This design was run with a modified .lib file in place of the original IHP SG13G2 PDK's. Gate delays, capacitances and power were changed (see the excerpt below), so these are not the results of the original IHP SG13G2. The PDK's .lef, .gds and wire RC files are unchanged.

$ cat config.mk
export PLATFORM = ihp-sg13g2
export DESIGN_NAME = discrete_log_search_flat
export DESIGN_NICKNAME = d
export VERILOG_FILES = /design/src/rtl/discrete_log_search_if.sv /design/src/rtl/discrete_log_search.sv /design/src/flat_wrapper.sv
export SDC_FILE = /design/constraint.sdc
export NUM_CORES = 1
export LEC_CHECK = 0
export ABC_AREA = 1
export BUFFER_PORTS_ARGS = -buffer_cell sg13g2_buf_2
export CAP_MARGIN = 15
export CORE_MARGIN = 20
export CORE_UTILIZATION = 30
export DETAILED_ROUTE_END_ITERATION = 8
export GPL_ROUTABILITY_DRIVEN = 0
export GPL_TIMING_DRIVEN = 0
export LIB_FILES = /design/modified/sg13g2_stdcell_typ_1p20V_25C.lib
export PLACE_DENSITY = 0.54
export SLEW_MARGIN = 20
export SYNTH_ARGS = -nofsm -noshare
export SYNTH_HDL_FRONTEND = slang
export SYNTH_SLANG_ARGS = --single-unit
$ cat constraint.sdc
create_clock -name clk -period 16.32 [get_ports clk]
set_input_delay 0.816 -clock clk [delete_from_list [all_inputs] [get_ports clk]]
set_output_delay 0.816 -clock clk [all_outputs]
set_load 0.01 [all_outputs]
$ cat src/rtl/discrete_log_search_if.sv
// Request/response bundle for the discrete-log search engine.
// valid/ready: start is a request taken only while busy=0; done is a one-cycle completion pulse.
interface discrete_log_search_if #(
  parameter int W = 8
);
  logic         start;
  logic [W-1:0] X;
  logic [W-1:0] Y;
  logic [W-1:0] N;
  logic         busy;
  logic         done;
  logic         found;
  logic         err;
  logic [W-1:0] E;

  modport master (
    output start, X, Y, N,
    input  busy, done, found, err, E
  );

  modport slave (
    input  start, X, Y, N,
    output busy, done, found, err, E
  );
endinterface

$ cat src/rtl/discrete_log_search.sv
// Finds the smallest E in 0..MAX_E with X^E mod N == Y mod N.
// It performs one modular multiply per clock.
module discrete_log_search #(
  parameter int W     = 8,
  parameter int MAX_E = 2**W - 1
) (
  input  logic                  clk,
  input  logic                  rst,
  discrete_log_search_if.slave  bus,
  output logic                  dbg_state
);
  typedef enum logic {IDLE = 1'b0, SEARCH = 1'b1} state_t;

  localparam logic [W-1:0] LAST_E = W'(MAX_E);

  state_t       state_q, state_d;
  logic [W-1:0] xm_q, xm_d;
  logic [W-1:0] ym_q, ym_d;
  logic [W-1:0] acc_q, acc_d;
  logic [W-1:0] cnt_q, cnt_d;
  logic [W-1:0] nr_q, nr_d;
  logic         busy_q, busy_d;
  logic         done_q, done_d;
  logic         found_q, found_d;
  logic         err_q, err_d;
  logic [W-1:0] e_q, e_d;
  logic [2*W-1:0] prod;

  always_comb begin
    state_d = state_q;
    xm_d    = xm_q;
    ym_d    = ym_q;
    acc_d   = acc_q;
    cnt_d   = cnt_q;
    nr_d    = nr_q;
    busy_d  = busy_q;
    done_d  = 1'b0;
    found_d = found_q;
    err_d   = err_q;
    e_d     = e_q;
    prod    = {{W{1'b0}}, acc_q} * {{W{1'b0}}, xm_q};

    case (state_q)
      IDLE: begin
        if (bus.start) begin
          if (bus.N != '0) begin
            xm_d    = bus.X % bus.N;
            ym_d    = bus.Y % bus.N;
            // 1 mod N is 0 only for N==1
            acc_d   = (bus.N == W'(1)) ? '0 : W'(1);
            cnt_d   = '0;
            nr_d    = bus.N;
            state_d = SEARCH;
            busy_d  = 1'b1;
            found_d = 1'b0;
            err_d   = 1'b0;
            e_d     = '0;
          end else begin
            done_d  = 1'b1;
            err_d   = 1'b1;
            found_d = 1'b0;
            e_d     = '0;
          end
        end
      end
      SEARCH: begin
        if (acc_q == ym_q) begin
          found_d = 1'b1;
          e_d     = cnt_q;
          done_d  = 1'b1;
          busy_d  = 1'b0;
          state_d = IDLE;
        end else if (cnt_q == LAST_E) begin
          found_d = 1'b0;
          e_d     = '0;
          done_d  = 1'b1;
          busy_d  = 1'b0;
          state_d = IDLE;
        end else begin
          acc_d = W'(prod % {{W{1'b0}}, nr_q});
          cnt_d = cnt_q + W'(1);
        end
      end
      default: state_d = IDLE;
    endcase
  end

  always_ff @(posedge clk) begin
    if (rst) begin
      state_q <= IDLE;
      xm_q    <= '0;
      ym_q    <= '0;
      acc_q   <= '0;
      cnt_q   <= '0;
      nr_q    <= '0;
      busy_q  <= 1'b0;
      done_q  <= 1'b0;
      found_q <= 1'b0;
      err_q   <= 1'b0;
      e_q     <= '0;
    end else begin
      state_q <= state_d;
      xm_q    <= xm_d;
      ym_q    <= ym_d;
      acc_q   <= acc_d;
      cnt_q   <= cnt_d;
      nr_q    <= nr_d;
      busy_q  <= busy_d;
      done_q  <= done_d;
      found_q <= found_d;
      err_q   <= err_d;
      e_q     <= e_d;
    end
  end

  assign bus.busy  = busy_q;
  assign bus.done  = done_q;
  assign bus.found = found_q;
  assign bus.err   = err_q;
  assign bus.E     = e_q;
  assign dbg_state = (state_q == SEARCH);
endmodule

$ cat src/flat_wrapper.sv
// flat-port wrapper written by rule: the top's interface ports become plain ports
module discrete_log_search_flat 
#(
  parameter int W     = 8,
  parameter int MAX_E = 2**W - 1
)
  (clk, rst, dbg_state, bus_start, bus_X, bus_Y, bus_N, bus_busy, bus_done, bus_found, bus_err, bus_E);
  discrete_log_search_if #(.W(W)) bus_i ();
  input  logic clk;
  input  logic rst;
  output logic dbg_state;
  input wire logic [$bits(bus_i.start)-1:0] bus_start;
  input wire logic [$bits(bus_i.X)-1:0] bus_X;
  input wire logic [$bits(bus_i.Y)-1:0] bus_Y;
  input wire logic [$bits(bus_i.N)-1:0] bus_N;
  output wire logic [$bits(bus_i.busy)-1:0] bus_busy;
  output wire logic [$bits(bus_i.done)-1:0] bus_done;
  output wire logic [$bits(bus_i.found)-1:0] bus_found;
  output wire logic [$bits(bus_i.err)-1:0] bus_err;
  output wire logic [$bits(bus_i.E)-1:0] bus_E;
  assign bus_i.start = bus_start;
  assign bus_i.X = bus_X;
  assign bus_i.Y = bus_Y;
  assign bus_i.N = bus_N;
  assign bus_busy = bus_i.busy;
  assign bus_done = bus_i.done;
  assign bus_found = bus_i.found;
  assign bus_err = bus_i.err;
  assign bus_E = bus_i.E;
  discrete_log_search #(.W(W), .MAX_E(MAX_E)) u_core (.clk(clk), .rst(rst), .bus(bus_i), .dbg_state(dbg_state));
endmodule
$ cat ihp-sg13g2_excerpts/config.mk
# Excerpt of ihp-sg13g2/config.mk
# The design's config.mk overrides what is set with ?=.
export DONT_USE_CELLS += \
sg13g2_lgcp_1 \
sg13g2_sighold \
sg13g2_slgcp_1 \
sg13g2_dfrbp_2
export IO_PLACER_V ?= Metal2
export IO_PLACER_H ?= Metal3
export MIN_ROUTING_LAYER    ?= Metal2
export MAX_ROUTING_LAYER    ?= Metal5
$ cat ihp-sg13g2_excerpts/tech.lef
# Excerpt of ihp-sg13g2/lef/sg13g2_tech.lef
LAYER Metal2
  TYPE ROUTING ;
  DIRECTION VERTICAL ;
  PITCH 0.48 ;
  WIDTH 0.20 ;
END Metal2
LAYER Metal3
  TYPE ROUTING ;
  DIRECTION HORIZONTAL ;
  PITCH 0.42 ;
  WIDTH 0.20 ;
END Metal3
LAYER Metal4
  TYPE ROUTING ;
  DIRECTION VERTICAL ;
  PITCH 0.48 ;
  WIDTH 0.20 ;
END Metal4
LAYER Metal5
  TYPE ROUTING ;
  DIRECTION HORIZONTAL ;
  PITCH 0.42 ;
  WIDTH 0.20 ;
END Metal5
# Excerpt of ihp-sg13g2/lef/sg13g2_stdcell.lef
SITE CoreSite
  CLASS CORE ;
  SIZE 0.48 BY 3.78 ;
END CoreSite
$ cat ihp-sg13g2_excerpts/setRC.tcl
# Excerpt of ihp-sg13g2/setRC.tcl
# kohm/um and pF/um, for estimates until the routed wires are extracted.
set_layer_rc -layer Metal2 -resistance 2.53519E-03 -capacitance 1.69121E-04
set_layer_rc -layer Metal3 -resistance 1.54329E-03 -capacitance 1.82832E-04
set_layer_rc -layer Metal4 -resistance 6.31424E-04 -capacitance 1.66454E-04
set_layer_rc -layer Metal5 -resistance 6.84051E-04 -capacitance 8.57431E-05
set_wire_rc -signal -resistance 2.07259E-03 -capacitance 1.73072E-04
set_wire_rc -clock -resistance 2.48603E-03 -capacitance 1.44812E-04
$ cat ihp-sg13g2_excerpts/modified/cells.lib
/* modified .lib: these are not the original PDK's values */
/* Excerpt of the modified library that the flow read. Cells: for some kinds of gate, the type with
   the most instances after synthesis of the first run. It also covers part of the worst setup path
   after layout of the first run. Some of that path's arcs have their delay table, with only the
   index points near the path's slews and loads. Further tables are examples, with their first few
   index points only. Everything else is left out. */
/* /design/modified/sg13g2_stdcell_typ_1p20V_25C.lib (modified) */
library (sg13g2_stdcell_typ_1p20V_25C) {
  delay_model : table_lookup;
  capacitive_load_unit (1,pf);
  leakage_power_unit : "1pW";
  time_unit : "1ns";
  voltage_unit : "1V";
  nom_voltage : 1.2;
  power_lut_template (POWER_7x7ds1) {
    variable_1 : input_transition_time;
    variable_2 : total_output_net_capacitance;
  }
  lu_table_template (TIMING_DELAY_7x7ds1) {
    variable_1 : input_net_transition;
    variable_2 : total_output_net_capacitance;
  }
  power_lut_template (passive_POWER_7x1ds1) {
    variable_1 : input_transition_time;
  }
  cell (sg13g2_a21oi_1) {
    area : 9.072;
    cell_leakage_power : 171.716;
    pin (Y) {
      direction : "output";
      function : "!((A1*A2)+B1)";
      max_capacitance : 0.3;
    }
    pin (A1) {
      direction : "input";
      capacitance : 0.00415921;
      rise_capacitance : 0.00412057;
      fall_capacitance : 0.00419785;
    }
    pin (A2) {
      direction : "input";
      capacitance : 0.0042083;
      rise_capacitance : 0.00427223;
      fall_capacitance : 0.00414436;
    }
    pin (B1) {
      direction : "input";
      capacitance : 0.00397204;
      rise_capacitance : 0.00406934;
      fall_capacitance : 0.00387475;
    }
  }
  cell (sg13g2_a21oi_2) {
    area : 14.5152;
    pin (Y) {
      direction : "output";
      function : "!((A1*A2)+B1)";
      max_capacitance : 0.6;
      timing () {
        related_pin : "A2";
        timing_sense : negative_unate;
        timing_type : combinational;
        cell_rise (TIMING_DELAY_7x7ds1) {
          index_1 ("0.0186, 0.0966");
          index_2 ("0.001, 0.0468, 0.078");
          values ( \
            "0.055075, 0.200581, 0.298137", \
            "0.0848325, 0.236364, 0.334058" \
          );
        }
      }
    }
    pin (A1) {
      direction : "input";
      capacitance : 0.008022;
      rise_capacitance : 0.00794619;
      fall_capacitance : 0.00809778;
    }
    pin (A2) {
      direction : "input";
      capacitance : 0.00839079;
      rise_capacitance : 0.00851648;
      fall_capacitance : 0.0082651;
    }
    pin (B1) {
      direction : "input";
      capacitance : 0.00778335;
      rise_capacitance : 0.00797868;
      fall_capacitance : 0.00758801;
    }
  }
  cell (sg13g2_and2_1) {
    area : 9.072;
    cell_leakage_power : 126.601;
    pin (X) {
      direction : "output";
      function : "(A*B)";
      max_capacitance : 0.3;
      timing () {
        related_pin : "A";
        timing_sense : positive_unate;
        timing_type : combinational;
        cell_fall (TIMING_DELAY_7x7ds1) {
          index_1 ("0.0186, 0.0966");
          index_2 ("0.001, 0.0234");
          values ( \
            "0.0479234, 0.0954533", \
            "0.0764469, 0.125162" \
          );
        }
      }
    }
    pin (A) {
      direction : "input";
      capacitance : 0.00389012;
      rise_capacitance : 0.00389289;
      fall_capacitance : 0.00388733;
    }
    pin (B) {
      direction : "input";
      capacitance : 0.00388026;
      rise_capacitance : 0.00396193;
      fall_capacitance : 0.00379859;
    }
  }
  cell (sg13g2_buf_8) {
    area : 23.5872;
    cell_leakage_power : 533.371;
    pin (X) {
      direction : "output";
      function : "A";
      max_capacitance : 2.4;
      timing () {
        related_pin : "A";
        timing_sense : positive_unate;
        timing_type : combinational;
        cell_fall (TIMING_DELAY_7x7ds1) {
          index_1 ("0.0186, 0.0966");
          index_2 ("0.001, 0.1872, 0.312");
          values ( \
            "0.064932, 0.132442, 0.169231", \
            "0.103204, 0.17196, 0.208811" \
          );
        }
      }
    }
    pin (A) {
      direction : "input";
      capacitance : 0.0110499;
      rise_capacitance : 0.0112344;
      fall_capacitance : 0.0108653;
    }
  }
  cell (sg13g2_dfrbpq_1) {
    area : 48.9888;
    cell_leakage_power : 709.617;
    pin (Q) {
      direction : "output";
      function : "IQ";
      max_capacitance : 0.3;
      timing () {
        related_pin : "CLK";
        timing_sense : non_unate;
        timing_type : rising_edge;
        cell_rise (TIMING_DELAY_7x7ds1) {
          index_1 ("0.0186, 0.0966");
          index_2 ("0.0234, 0.039");
          values ( \
            "0.23928, 0.286062", \
            "0.280478, 0.327385" \
          );
        }
      }
    }
    pin (CLK) {
      direction : "input";
      capacitance : 0.00371137;
      rise_capacitance : 0.00397893;
      fall_capacitance : 0.00339922;
      internal_power () {
        rise_power (passive_POWER_7x1ds1) {
          index_1 ("0.0186, 0.0966, 0.174");
          values ( \
            "0.0124829, 0.0120464, 0.0120762" \
          );
        }
      }
    }
    pin (D) {
      direction : "input";
      capacitance : 0.00190229;
      rise_capacitance : 0.00188877;
      fall_capacitance : 0.00191582;
    }
    pin (RESET_B) {
      direction : "input";
      capacitance : 0.00681612;
      rise_capacitance : 0.00682943;
      fall_capacitance : 0.00680503;
    }
    ff (IQ,IQN) {
      clear : "RESET_B'";
      clocked_on : "CLK";
      next_state : "D";
    }
  }
  cell (sg13g2_inv_1) {
    area : 5.4432;
    cell_leakage_power : 76.2339;
    pin (Y) {
      direction : "output";
      function : "!(A)";
      max_capacitance : 0.3;
    }
    pin (A) {
      direction : "input";
      capacitance : 0.0040431;
      rise_capacitance : 0.00411607;
      fall_capacitance : 0.00397015;
    }
  }
  cell (sg13g2_inv_4) {
    area : 10.8864;
    pin (Y) {
      direction : "output";
      function : "!(A)";
      max_capacitance : 1.2;
      timing () {
        related_pin : "A";
        timing_sense : negative_unate;
        timing_type : combinational;
        cell_fall (TIMING_DELAY_7x7ds1) {
          index_1 ("0.0186, 0.0966, 0.174");
          index_2 ("0.001, 0.0936");
          values ( \
            "0.0216319, 0.095912", \
            "0.0425338, 0.15651", \
            "0.0531121, 0.201664" \
          );
        }
      }
    }
    pin (A) {
      direction : "input";
      capacitance : 0.0158218;
      rise_capacitance : 0.0161054;
      fall_capacitance : 0.0155379;
    }
  }
  cell (sg13g2_mux2_1) {
    area : 18.144;
    cell_leakage_power : 253.729;
    pin (X) {
      direction : "output";
      function : "(!S*A0)+(S*A1)";
      max_capacitance : 0.3;
      timing () {
        related_pin : "A0";
        timing_sense : positive_unate;
        timing_type : combinational;
        cell_rise (TIMING_DELAY_7x7ds1) {
          index_1 ("0.0186, 0.0966, 0.174");
          index_2 ("0.001, 0.0234");
          values ( \
            "0.0668757, 0.126655", \
            "0.0969375, 0.156998", \
            "0.117394, 0.178211" \
          );
        }
      }
    }
    pin (A0) {
      direction : "input";
      capacitance : 0.00283616;
      rise_capacitance : 0.00287947;
      fall_capacitance : 0.00279284;
    }
    pin (A1) {
      direction : "input";
      capacitance : 0.0029423;
      rise_capacitance : 0.00298544;
      fall_capacitance : 0.00289917;
    }
    pin (S) {
      direction : "input";
      capacitance : 0.00515132;
      rise_capacitance : 0.00519852;
      fall_capacitance : 0.00510411;
    }
  }
  cell (sg13g2_nand2_1) {
    area : 7.2576;
    cell_leakage_power : 95.0574;
    pin (Y) {
      direction : "output";
      function : "!(A*B)";
      max_capacitance : 0.3;
    }
    pin (A) {
      direction : "input";
      capacitance : 0.00421346;
      rise_capacitance : 0.00427435;
      fall_capacitance : 0.00415256;
    }
    pin (B) {
      direction : "input";
      capacitance : 0.00434806;
      rise_capacitance : 0.0045202;
      fall_capacitance : 0.00417589;
    }
  }
  cell (sg13g2_nand2_2) {
    area : 10.8864;
    pin (Y) {
      direction : "output";
      function : "!(A*B)";
      max_capacitance : 0.6;
      timing () {
        related_pin : "A";
        timing_sense : negative_unate;
        timing_type : combinational;
        cell_fall (TIMING_DELAY_7x7ds1) {
          index_1 ("0.0966, 0.174");
          index_2 ("0.001, 0.0468, 0.078");
          values ( \
            "0.0501241, 0.174982, 0.244307", \
            "0.0622732, 0.212018, 0.285596" \
          );
        }
      }
    }
    pin (A) {
      direction : "input";
      capacitance : 0.00816377;
      rise_capacitance : 0.00829896;
      fall_capacitance : 0.00802858;
    }
    pin (B) {
      direction : "input";
      capacitance : 0.00834117;
      rise_capacitance : 0.00869037;
      fall_capacitance : 0.00799197;
    }
  }
  cell (sg13g2_nor2_1) {
    area : 7.2576;
    cell_leakage_power : 99.5082;
    pin (Y) {
      direction : "output";
      function : "!(A+B)";
      max_capacitance : 0.3;
      internal_power () {
        related_pin : "B";
        rise_power (POWER_7x7ds1) {
          index_1 ("0.0186, 0.0966");
          index_2 ("0.001, 0.0234, 0.039");
          values ( \
            "0.0035426, 0.00420521, 0.00420918", \
            "0.0034103, 0.0038035, 0.00385983" \
          );
        }
      }
    }
    pin (A) {
      direction : "input";
      capacitance : 0.00377044;
      rise_capacitance : 0.0037351;
      fall_capacitance : 0.00380578;
    }
    pin (B) {
      direction : "input";
      capacitance : 0.00361963;
      rise_capacitance : 0.00371103;
      fall_capacitance : 0.00352822;
    }
  }
  cell (sg13g2_nor2b_2) {
    area : 12.7008;
    pin (Y) {
      direction : "output";
      function : "!(A+!B_N)";
      max_capacitance : 0.6;
      timing () {
        related_pin : "A";
        timing_sense : negative_unate;
        timing_type : combinational;
        cell_fall (TIMING_DELAY_7x7ds1) {
          index_1 ("0.0186, 0.0966");
          index_2 ("0.001, 0.0468");
          values ( \
            "0.0170444, 0.0647801", \
            "0.0334012, 0.10405" \
          );
        }
      }
    }
    pin (A) {
      direction : "input";
      capacitance : 0.00703285;
      rise_capacitance : 0.0072267;
      fall_capacitance : 0.00683901;
    }
    pin (B_N) {
      direction : "input";
      capacitance : 0.00332378;
      rise_capacitance : 0.00337902;
      fall_capacitance : 0.00326854;
    }
  }
  cell (sg13g2_o21ai_1) {
    area : 9.072;
    cell_leakage_power : 91.1808;
    pin (Y) {
      direction : "output";
      function : "!((A1+A2)*B1)";
      max_capacitance : 0.3;
      timing () {
        related_pin : "A1";
        timing_sense : negative_unate;
        timing_type : combinational;
        cell_rise (TIMING_DELAY_7x7ds1) {
          index_1 ("0.0186, 0.0966, 0.174");
          index_2 ("0.001, 0.0234, 0.039");
          values ( \
            "0.0688467, 0.230336, 0.340914", \
            "0.0982087, 0.263713, 0.374582", \
            "0.117301, 0.292278, 0.403553" \
          );
        }
      }
    }
    pin (A1) {
      direction : "input";
      capacitance : 0.00495618;
      rise_capacitance : 0.00509234;
      fall_capacitance : 0.00482001;
    }
    pin (A2) {
      direction : "input";
      capacitance : 0.00491068;
      rise_capacitance : 0.00518548;
      fall_capacitance : 0.00463588;
    }
    pin (B1) {
      direction : "input";
      capacitance : 0.00471816;
      rise_capacitance : 0.00485044;
      fall_capacitance : 0.00458587;
    }
  }
  cell (sg13g2_or2_1) {
    area : 9.072;
    cell_leakage_power : 85.0223;
    pin (X) {
      direction : "output";
      function : "(A+B)";
      max_capacitance : 0.3;
      timing () {
        related_pin : "A";
        timing_sense : positive_unate;
        timing_type : combinational;
        cell_rise (TIMING_DELAY_7x7ds1) {
          index_1 ("0.0186, 0.0966");
          index_2 ("0.001, 0.0234, 0.039");
          values ( \
            "0.0614397, 0.133352, 0.180694", \
            "0.101948, 0.174431, 0.22183" \
          );
        }
      }
    }
    pin (A) {
      direction : "input";
      capacitance : 0.00281437;
      rise_capacitance : 0.0028036;
      fall_capacitance : 0.00282514;
    }
    pin (B) {
      direction : "input";
      capacitance : 0.00261872;
      rise_capacitance : 0.00267781;
      fall_capacitance : 0.00255961;
    }
  }
  cell (sg13g2_tiehi) {
    area : 7.2576;
    cell_leakage_power : 51.6788;
    pin (L_HI) {
      direction : "output";
      function : "1";
    }
  }
  cell (sg13g2_xnor2_1) {
    area : 14.5152;
    cell_leakage_power : 274.621;
    pin (Y) {
      direction : "output";
      function : "!(A^B)";
      max_capacitance : 0.3;
      timing () {
        related_pin : "A";
        timing_sense : non_unate;
        timing_type : combinational;
        cell_rise (TIMING_DELAY_7x7ds1) {
          index_1 ("0.0966, 0.174, 0.3294");
          index_2 ("0.001, 0.0234, 0.039");
          values ( \
            "0.0630921, 0.168309, 0.237837", \
            "0.0762663, 0.189703, 0.259831", \
            "0.0938476, 0.227544, 0.302177" \
          );
        }
      }
      internal_power () {
        related_pin : "B";
        rise_power (POWER_7x7ds1) {
          index_1 ("0.0186, 0.0966");
          index_2 ("0.001, 0.0234");
          values ( \
            "0.00875013, 0.00871376", \
            "0.00837922, 0.00855263" \
          );
        }
      }
    }
    pin (A) {
      direction : "input";
      capacitance : 0.00860134;
      rise_capacitance : 0.00865212;
      fall_capacitance : 0.00855056;
    }
    pin (B) {
      direction : "input";
      capacitance : 0.00778511;
      rise_capacitance : 0.0078177;
      fall_capacitance : 0.00775253;
    }
  }
}
(results with the modified .lib)
**Yosys cells after proc, flatten, opt, wreduce, memory -nomap -nowiden**

Index checks and enable logic that the tools add are counted.

- Reductions and logical operators: 6
- Add/subtract/negate cells: 1
- Bitwise logic cells: 1
- Multiply operators: 1
- Muxes and demuxes: 33
- Eq/ne operators: 8
- Divide/modulo/power cells: 3

Operators by type and width:

| cell | count |
|---|---|
| $mux W8 | 11 |
| $pmux W8 S2 | 3 |
| $mod A16 B8 Y16 | 1 |
| $mod A8 B8 Y8 | 2 |
| $mul A8 B8 Y16 | 1 |
| $mux W1 | 15 |
| $add A8 B1 Y8 const B | 1 |
| $eq A8 B1 Y1 const B | 1 |
| $eq A8 B8 Y1 | 1 |
| $eq A8 B8 Y1 const B | 1 |
| $pmux W1 S2 | 4 |
| $reduce_bool A8 Y1 | 1 |
| $ne A2 B2 Y1 const B | 3 |
| $reduce_and A3 Y1 | 2 |
| $reduce_and A2 Y1 | 2 |
| $reduce_and A4 Y1 | 1 |
| $ne A3 B3 Y1 const B | 1 |
| $ne A2 B1 Y1 const B | 1 |
| $not A1 Y1 | 1 |

- Logic and storage cells: 64
- Bits of input ports: 27
- Register bits after elaboration: 53
- Output and inout port bits: 13

**Longest topological paths before layout**

Gate-level depths: netlist of the first run.

- Depth in word-level cells: 5
- Depth in mapped cells: 202
- Gate-level depth less buffers: 190

**Least setup slack after synthesis of the first run**

OpenSTA, ideal clock, no wires.

- Path type: register -> register
- Start point: register u_core.xm_q[7]
- End point: register u_core.acc_q[4]
- Data arrival time: 13,795 ps
- Library setup time: 136 ps
- Path slack: 2,389 ps
- Period minus slack after synthesis: 13,931 ps
- Stages on the path, launching flop included: 183
- Path buffers: 16
- Required time: 16,184 ps
- Cells stage by stage: dfrbpq_1 buf_16 nand2_1 xnor2_1 xor2_1 xnor2_1 xnor2_1 xnor2_1 xnor2_1 xor2_1 xor2_1 xnor2_1 nor2b_2 nor2b_2 nor2b_2 nor2b_2 nor2b_1 nor2b_2 (+147 left out) nand2_2 o21ai_1 nor2b_2 nor3_2 nor2b_2 nor2b_2 nor2b_2 nor2b_2 nor2b_2 nor2b_2 nor2b_2 nor2b_2 nor2b_2 buf_8 and2_2 nor3_2 nor2_2 nor2_2

- Longest elaborated chain between the ends: 5

Ends and longest elaborated chain:

| what | RTL line | source |
|---|---|---|
| start, declared | discrete_log_search.sv:17 | `logic [W-1:0] xm_q, xm_d;` |
| start signal, assigned | discrete_log_search.sv:103 | `xm_q <= xm_d;` |
| $mul A8 B8 Y16 | discrete_log_search.sv:41 | `prod = {{W{1'b0}}, acc_q} * {{W{1'b0}}, xm_q};` |
| $mod A16 B8 Y16 | discrete_log_search.sv:80 | `acc_d = W'(prod % {{W{1'b0}}, nr_q});` |
| $mux W8 | discrete_log_search.sv:73 | `end else if (cnt_q == LAST_E) begin` |
| $mux W8 | discrete_log_search.sv:67 | `if (acc_q == ym_q) begin` |
| $pmux W8 S2 | discrete_log_search.sv:43 | `case (state_q)` |
| end signal, assigned | discrete_log_search.sv:93 | `acc_q <= '0;` |
| end signal, assigned | discrete_log_search.sv:105 | `acc_q <= acc_d;` |
| end, declared | discrete_log_search.sv:19 | `logic [W-1:0] acc_q, acc_d;` |

No other way between the ends. The select of a mux whose other input is x is not followed.
A chain may end at the register's enable or synchronous reset.

**Worst setup path in the final report of the first run**

- Start point: register u_core.acc_q[3]
- End point: register u_core.acc_q[6]

- Longest elaborated chain between the ends: 5
- Elaborated cells on any way between the ends: 8
- Classes of those cells: mul: 1; div: 1; eq/ne: 2; mux: 3; reduce/logical: 1

Ends and longest elaborated chain:

| what | RTL line |
|---|---|
| $mul A8 B8 Y16 | discrete_log_search.sv:41 |
| $mod A16 B8 Y16 | discrete_log_search.sv:80 |
| $mux W8 | discrete_log_search.sv:73 |
| $mux W8 | discrete_log_search.sv:67 |
| $pmux W8 S2 | discrete_log_search.sv:43 |

Several ways; a longest one is shown, not always the timed one. The select of a mux whose other input is x is not followed.

**Use of the excerpt's cells after synthesis of the first run**

Instances and area:

| cell type | count | area (µm²) |
|---|---|---|
| nor2_1 | 383 | 2,779.7 |
| xnor2_1 | 208 | 3,019.2 |
| inv_1 | 161 | 876.4 |
| a21oi_1 | 123 | 1,115.9 |
| nand2_1 | 116 | 841.9 |
| nor2b_2 | 98 | 1,244.7 |
| o21ai_1 | 66 | 598.8 |
| dfrbpq_1 | 53 | 2,596.4 |
| a21oi_2 | 41 | 595.1 |
| buf_8 | 32 | 754.8 |
| nand2_2 | 25 | 272.2 |
| and2_1 | 21 | 190.5 |
| inv_4 | 17 | 185.1 |
| or2_1 | 7 | 63.5 |
| mux2_1 | 5 | 90.7 |
| tiehi | 1 | 7.3 |
| other types (27) | 570 | 6,723.3 |
| total | 1,927 | 21,955.2 |

**Slew, load and delay along the final worst setup path of the first run**

Loads are pin plus wire capacitance. Wire resistance can move a delay away from a plain table lookup.

- Path type: register -> register
- Launch clock arrival: 0.1988 ns

Arcs:

| cell type | arc | transitions | input wire delay (ns) | input slew (ns) | load capacitance (pF) | arc delay (ns) | arrival at the output (ns) |
|---|---|---|---|---|---|---|---|
| dfrbpq_1 | CLK to Q | rise to rise | 0.0000 | 0.0354 | 0.0368 | 0.2884 | 0.4872 |
| inv_4 | A to Y | rise to fall | 0.0002 | 0.1668 | 0.0561 | 0.1378 | 0.6252 |
| nor2_1 | B to Y | fall to rise | 0.0008 | 0.1078 | 0.0174 | 0.1432 | 0.7692 |
| xor2_1 | B to X | rise to rise | 0.0001 | 0.1411 | 0.0193 | 0.1731 | 0.9424 |
| xor2_1 | B to X | rise to rise | 0.0002 | 0.1433 | 0.0143 | 0.1513 | 1.0939 |
| xnor2_1 | B to Y | rise to rise | 0.0001 | 0.1162 | 0.0145 | 0.1289 | 1.2229 |
| xnor2_1 | A to Y | rise to rise | 0.0001 | 0.1179 | 0.0139 | 0.1285 | 1.3515 |
| xnor2_1 | B to Y | rise to rise | 0.0001 | 0.1145 | 0.0130 | 0.1207 | 1.4722 |
| nand2_2 | A to Y | rise to fall | 0.0001 | 0.1103 | 0.0136 | 0.0878 | 1.5601 |
| a21oi_2 | A2 to Y | fall to rise | 0.0001 | 0.0665 | 0.0126 | 0.1113 | 1.6715 |
| nor2b_2 | A to Y | rise to fall | 0.0001 | 0.0873 | 0.0082 | 0.0421 | 1.7137 |
| nor2b_2 | A to Y | fall to rise | 0.0001 | 0.0274 | 0.0128 | 0.0582 | 1.7719 |
| (+165 left out) | n/a | n/a | n/a | n/a | n/a | n/a | n/a |
| nor2b_2 | A to Y | fall to rise | 0.0001 | 0.0299 | 0.0079 | 0.0464 | 15.0555 |
| nor2b_2 | A to Y | rise to fall | 0.0000 | 0.0438 | 0.0184 | 0.0432 | 15.0987 |
| nor2b_2 | A to Y | fall to rise | 0.0002 | 0.0386 | 0.0127 | 0.0610 | 15.1599 |
| nor2b_2 | A to Y | rise to fall | 0.0001 | 0.0597 | 0.0079 | 0.0346 | 15.1945 |
| nor2b_2 | A to Y | fall to rise | 0.0001 | 0.0257 | 0.0132 | 0.0588 | 15.2534 |
| nor2b_2 | A to Y | rise to fall | 0.0001 | 0.0603 | 0.0155 | 0.0447 | 15.2982 |
| buf_8 | A to X | fall to fall | 0.0001 | 0.0346 | 0.0273 | 0.0822 | 15.3806 |
| buf_16 | A to X | fall to fall | 0.0004 | 0.0265 | 0.0460 | 0.0770 | 15.4579 |
| and2_1 | A to X | fall to fall | 0.0003 | 0.0251 | 0.0080 | 0.0652 | 15.5235 |
| nor3_2 | B to Y | fall to rise | 0.0001 | 0.0319 | 0.0133 | 0.1052 | 15.6287 |
| nor2_2 | A to Y | rise to fall | 0.0004 | 0.1029 | 0.0074 | 0.0532 | 15.6824 |
| nor2_2 | B to Y | fall to rise | 0.0001 | 0.0322 | 0.0082 | 0.0488 | 15.7312 |

- Data arrival time: 15.7313 ns
- Required time: 16.3869 ns
- Path slack: 0.6556 ns

(results with the modified .lib)
==> impl_metrics.yaml, run 1 <==
outcome:
  outcome: "completed"
cts:
  cts.path.max_buffers: 2
  cts.hold.buffers_added: 0
  clock_latency_ns: 0.20
  cts_buffers: 9
  cts-htree-levels: 3
  root_buffer: "buf_8"
  cts_tree: "done"
  cts.reportedPaths.clkPinSlew_ns: 0.04
  clock_sinks: 53
timing:
  worstMarginPinSlew_ns: 0.460
  hold_viol: 0
  setup_viol_count_final: 0
  slew-limit-headroom_pct: 81.6
  tns_ns: 0
  drv_slew: 0
  grt_setup_unrepaired: "true"
  setup_slack_ns: 0.656
  drv_fanout: 0
  max_freq_mhz: 63.8
  finClkSkew_ns: 0.00488
  fin_crit_sh_pct: 96.0
  finalCriticalPeriod_ns: 15.66
route:
  wl_per_cell_um: 20.8
  drc: 0
  wl_um: 47300
  num_vias: 12431
  drtIter0Drc: 483
  vias_per_cell: 5.47
  drt-pass1-iter-count: 5
  ant_nets: 0
grt:
  grt_max_degree: 9
  antenna_found_initial: 0
  grt_pass1_vias: 11879
  grt_overflow_total: 0
  grt_use_total_pct: 6.11
  grt_pass1_wl_um: 72300
placed_design:
  detailedPlace.worstSlack_ns: -2.38
  port-buffer-count: 30
  dp_hpwl_um: 38800
  place_area_mm2: 0.0230
setup_path:
  cp_common_cell: "nor2b_2"
  critPathKind: "register to register"
  worstPathRequired_ns: 16.39
  critPathMaxFanout: 8
  slowest_stage: "dfrbpq_1"
  max_stage_delay_ns: 0.29
  end_kind: "register"
  reg2reg_depth: 188
  cp-start-kind: "register"
  arrival_ns: 15.73
cells_and_area:
  fin_nets: 2299
  n_antenna_cell: 0
  final_common_cell: "nor2_1"
  design_area_mm2: 0.0252
  syn2layout_area_growth_pct: 14.9
  final_cell_mix: "363 x nor2_1, 253 x buf_1, 208 x xnor2_1, 158 x inv_1, 117 x a21oi_1"
  drive_gt1_share_pct: 23.8
yosys:
  ys_top_cells_by_area: "xnor2_1 14%, nor2_1 13%, dfrbpq_1 12%, nor2b_2 5.7%, a21oi_1 5.1%"
  synthCells: 1927
  synth_area_mm2: 0.0220
  netlist.area_leader.share_pct: 13.8
  yosysWarnings: 1
  synth_seq_cells: 53
  syn_area_per_cell_um2: 11.4
  ys.flop_type: "dfrbpq_1"
  synth_cell_types: 43
  synth_top_area_cell: "xnor2_1"
  ys_seq_area_share_pct: 11.8
floorplan:
  io_pins: 40
  design.die.area_mm2: 0.0964
  start_util_pct: 30.7
  taps: 0
  rows: 70
  die_y_um: 311
  fp.dieW_um: 311
  core_mm2: 0.0715
worst_hold_path:
  hold_path_class: "register to register"
  min_path_cells: 2
run:
  cap_violations: 0
-- synth_stat cells (3+ instances only) --
| library cell | instances |
|---|---|
| a21o_1 | 6 |
| a21oi_1 | 123 |
| a21oi_2 | 41 |
| a221oi_1 | 12 |
| a22oi_1 | 23 |
| and2_1 | 21 |
| and2_2 | 11 |
| buf_1 | 23 |
| buf_16 | 10 |
| buf_2 | 3 |
| buf_4 | 11 |
| buf_8 | 32 |
| dfrbpq_1 | 53 |
| inv_1 | 161 |
| inv_2 | 17 |
| inv_4 | 17 |
| mux2_1 | 5 |
| nand2_1 | 116 |
| nand2_2 | 25 |
| nand2b_1 | 33 |
| nand2b_2 | 5 |
| nand3_1 | 6 |
| nor2_1 | 383 |
| nor2_2 | 95 |
| nor2b_1 | 94 |
| nor2b_2 | 98 |
| nor3_1 | 77 |
| nor3_2 | 49 |
| nor4_1 | 6 |
| o21ai_1 | 66 |
| or2_1 | 7 |
| or2_2 | 5 |
| xnor2_1 | 208 |
| xor2_1 | 73 |
-- what timing repair did --
item                                    CTS  global route
hold endpoints to repair                  0             0
setup buffers                            46           158
gates resized for setup                  35            77
pin swaps                                29           102
endpoints found under the setup margin    8             8
-- cell type report --
cell class              instances  area, um^2
plain buffers                  73        1410
clock buffers                   9         212
clock inverters                 3        16.3
fillers                      4931       46300
inverters                     198        1270
multi-input cells            1595       16700
flip-flops and latches         53        2610
tie cells                      53         385
repair buffers                289        2610
-- kinds of logic after synthesis --
logic type / count (synthesis) / share of synthesized area, %
flops: 53 / 11.8
xor+xnor: 281 / 18.6
other cells: 1 / 0.0331
mux: 6 / 0.504
simple gates: 1036 / 43.3
buf+inv: 278 / 12.9
compound gates: 272 / 12.9
-- state kept, by name (all words and copies together), names as in the netlist --
| name | count |
|---|---|
| u_core.bus.err | 1 |
| u_core.xm_q | 8 |
| u_core.bus.found | 1 |
| u_core.bus.E | 8 |
| u_core.acc_q | 8 |
| u_core.bus.done | 1 |
| u_core.bus.busy | 1 |
| u_core.ym_q | 8 |
| u_core.nr_q | 8 |
| u_core.cnt_q | 8 |
| u_core.dbg_state | 1 |
-- path summary, 6_finish.rpt --
path / startpoint / endpoint / slack (ns)
worst max-delay path: u_core.acc_q[3] / u_core.acc_q[6] / 0.66
worst min-delay path: u_core.bus.busy / u_core.bus.busy / 0.33
worst max register to register: u_core.acc_q[3] / u_core.acc_q[6] / 0.66
worst min register to register: u_core.bus.busy / u_core.bus.busy / 0.33
-- critical path, delay by kind of cell (launching register included) --
family,cells,cell delay (ns)
and+or+nand+nor,146,10.46
buffers and inverters,22,2.13
AOI/OAI and AO/OA,11,1.47
DFF,1,0.29
xor gates and xnor gates,9,1.15
-- routing by layer --
layer   global-route usage (%)  wire length, um  part of all wire, %  vias up
Metal2                    15.3            26100                   55     5511
Metal5                       0                0                    0        -
Metal1                       -                -                    -     6721
Metal4                  0.0395             1080                  2.3        0
Metal3                    9.65            20100                   43      199
-- metrics by stage --
stage | cells | hold slack [ns] | utilization [%]
global placement | 2009 | 0.322 | 31.6
floorplan | 1979 | 0.310 | -
global route | 2273 | 0.357 | 35.3
detailed placement | 2065 | 0.320 | 32.2
finish | 2273 | 0.328 | 35.3
CTS | 2123 | 0.337 | 33.2
Power of run 1 is left out: the tool's default activity adds up to more than one toggle a clock period on the data nets, which glitch-free logic cannot reach.
==> inputs of run 2 (changes only) <==
- CORE_MARGIN: 20 -> unset
- CORE_UTILIZATION: 30 -> 45
- PLACE_DENSITY: 0.54 -> 0.71
(results with the modified .lib)
==> run 2 against run 1 <==
Critical path type unchanged; count of clock-buffer cells in the layout is the same; maximum frequency shrank 1.8%; routed wire length shrank 2.8%; cell count shrank 0.48%; final area shrank 0.35%; worst setup slack lost 0.29 ns; largest cell class unchanged; critical path depth grew 8; non-clock buffer count shrank 11.
==> impl_metrics.yaml, run 2 (synthesis gave the netlist of run 1 again) <==
outcome:
  outcome: "completed"
route:
  vias_per_cell: 5.62
  num_vias: 12716
  drt-pass1-iter-count: 5
  drtIter0Drc: 734
  wl_per_cell_um: 20.3
  wl_um: 46000
  wl_metal4_um: 2440
  drc: 0
  wl_metal2_um: 25700
  ant_nets: 0
  wl_metal3_um: 17900
cells_and_area:
  design_area_mm2: 0.0251
  final_cells: 2262
  fin_nets: 2288
  n_antenna_cell: 0
  drive_gt1_share_pct: 23.6
  final_common_cell: "nor2_1"
  syn2layout_area_growth_pct: 14.5
  final_cell_mix: "368 x nor2_1, 242 x buf_1, 208 x xnor2_1, 158 x inv_1, 118 x a21oi_1"
timing:
  grt_setup_unrepaired: "true"
  tns_ns: 0
  hold_viol: 0
  fin_crit_sh_pct: 97.8
  max_freq_mhz: 62.7
  setup_viol_count_final: 0
  finClkSkew_ns: 0.00344
  drv_fanout: 0
  setup_slack_ns: 0.366
  worstMarginPinSlew_ns: 0.437
  finalCriticalPeriod_ns: 15.95
  drv_slew: 0
  slew-limit-headroom_pct: 82.6
worst_hold_path:
  min_from: "u_core.bus.busy"
  hold_path_class: "register to register"
  min_path_cells: 2
  holdPathEnd: "u_core.bus.busy"
placed_design:
  port-buffer-count: 30
  place_area_mm2: 0.0230
  dp.cells: 2065
  detailedPlace.worstSlack_ns: -2.33
  dp_hpwl_um: 36100
floorplan:
  core_mm2: 0.0483
  start_util_pct: 45.5
  die_y_um: 256
  design.die.area_mm2: 0.0655
  io_pins: 40
  taps: 0
  fp.dieW_um: 256
  rows: 58
setup_path:
  regToRegSetupSlack_ns: 0.37
  worstReg2RegStart: "u_core.acc_q[1]"
  cp_common_cell: "nor2b_2"
  end_kind: "register"
  slowest_stage: "dfrbpq_2"
  critPathMaxFanout: 8
  worstPathRequired_ns: 16.38
  max_stage_delay_ns: 0.25
  r2r-end: "u_core.acc_q[6]"
  arrival_ns: 16.02
  reg2reg_depth: 196
  critPathKind: "register to register"
  cp-start-kind: "register"
cts:
  clock_sinks: 53
  cts-htree-levels: 3
  root_buffer: "buf_8"
  cts.hold.buffers_added: 0
  cts.reportedPaths.clkPinSlew_ns: 0.04
  cts_buffers: 9
  cts.path.max_buffers: 2
  cts_tree: "done"
  clock_latency_ns: 0.20
grt:
  grt_use_total_pct: 8.70
  grt_pass1_wl_um: 70100
  antenna_found_initial: 0
  grt_max_degree: 9
  grt_overflow_total: 0
  grt_pass1_vias: 11840
run:
  cap_violations: 0
run 2: changes by cell type in the layout (fill, tap and decap cells not counted), sizes merged:
cell	change
buf	-11
run 2: worst max-delay path by stage:
| stage | slack, ns | cells past startpoint | start | endpoint |
|---|---|---|---|---|
| floorplan | 2.39 | 182 | u_core.xm_q[7] | u_core.acc_q[4] |
| global placement | 1.05 | 180 | u_core.xm_q[7] | u_core.acc_q[6] |
| global route | -0.64 | 196 | u_core.acc_q[1] | u_core.acc_q[6] |
| finish | 0.37 | 196 | u_core.acc_q[1] | u_core.acc_q[6] |
| detailed placement | -2.33 | 188 | u_core.acc_q[1] | u_core.acc_q[6] |
| CTS | 0.04 | 200 | u_core.acc_q[1] | u_core.acc_q[6] |
run 2: routing by layer:
| metal | global-route usage, % | share of wire [%] |
|---|---|---|
| Metal5 | 0 | 0.013 |
| Metal4 | 0.338 | 5.3 |
| Metal3 | 12.8 | 39 |
| Metal2 | 22.7 | 56 |
run 2: final cells by class:
type / instances / area (um^2)
Fill cell: 2954 / 23200
Tie cell: 53 / 385
Multi-Input combinational cell: 1595 / 16700
Buffer: 73 / 1410
Clock buffer: 9 / 212
Inverter: 198 / 1270
Timing Repair Buffer: 278 / 2570
Clock inverter: 3 / 16.3
Sequential cell: 53 / 2610
run 2: critical path: cells and delay by family (launching register included):
family / cells / cell delay, ns
AO/OA/AOI/OAI: 11 / 1.23
AND/OR/NAND/NOR: 148 / 10.38
flip-flops: 1 / 0.25
XOR/XNOR: 11 / 1.39
buffers and inverters: 26 / 2.55
run 2: timing repair:
item                       4_1_cts  5_1_grt
hold endpoints to repair         0        0
setup buffers                   64      138
pin swaps                       21      106
setup endpoints to repair        8        8
resized for setup               28       71
cloned                           0        0
run 2: per-stage QoR:
| stage | hold slack [ns] | utilization, % |
|---|---|---|
| detailed placement | 0.322 | 47.6 |
| finish | 0.330 | 52.1 |
| global placement | 0.317 | 46.8 |
| floorplan | 0.310 | - |
| CTS | 0.333 | 49.3 |
| global route | 0.357 | 52.1 |
Power of run 2 is left out for the same reason.
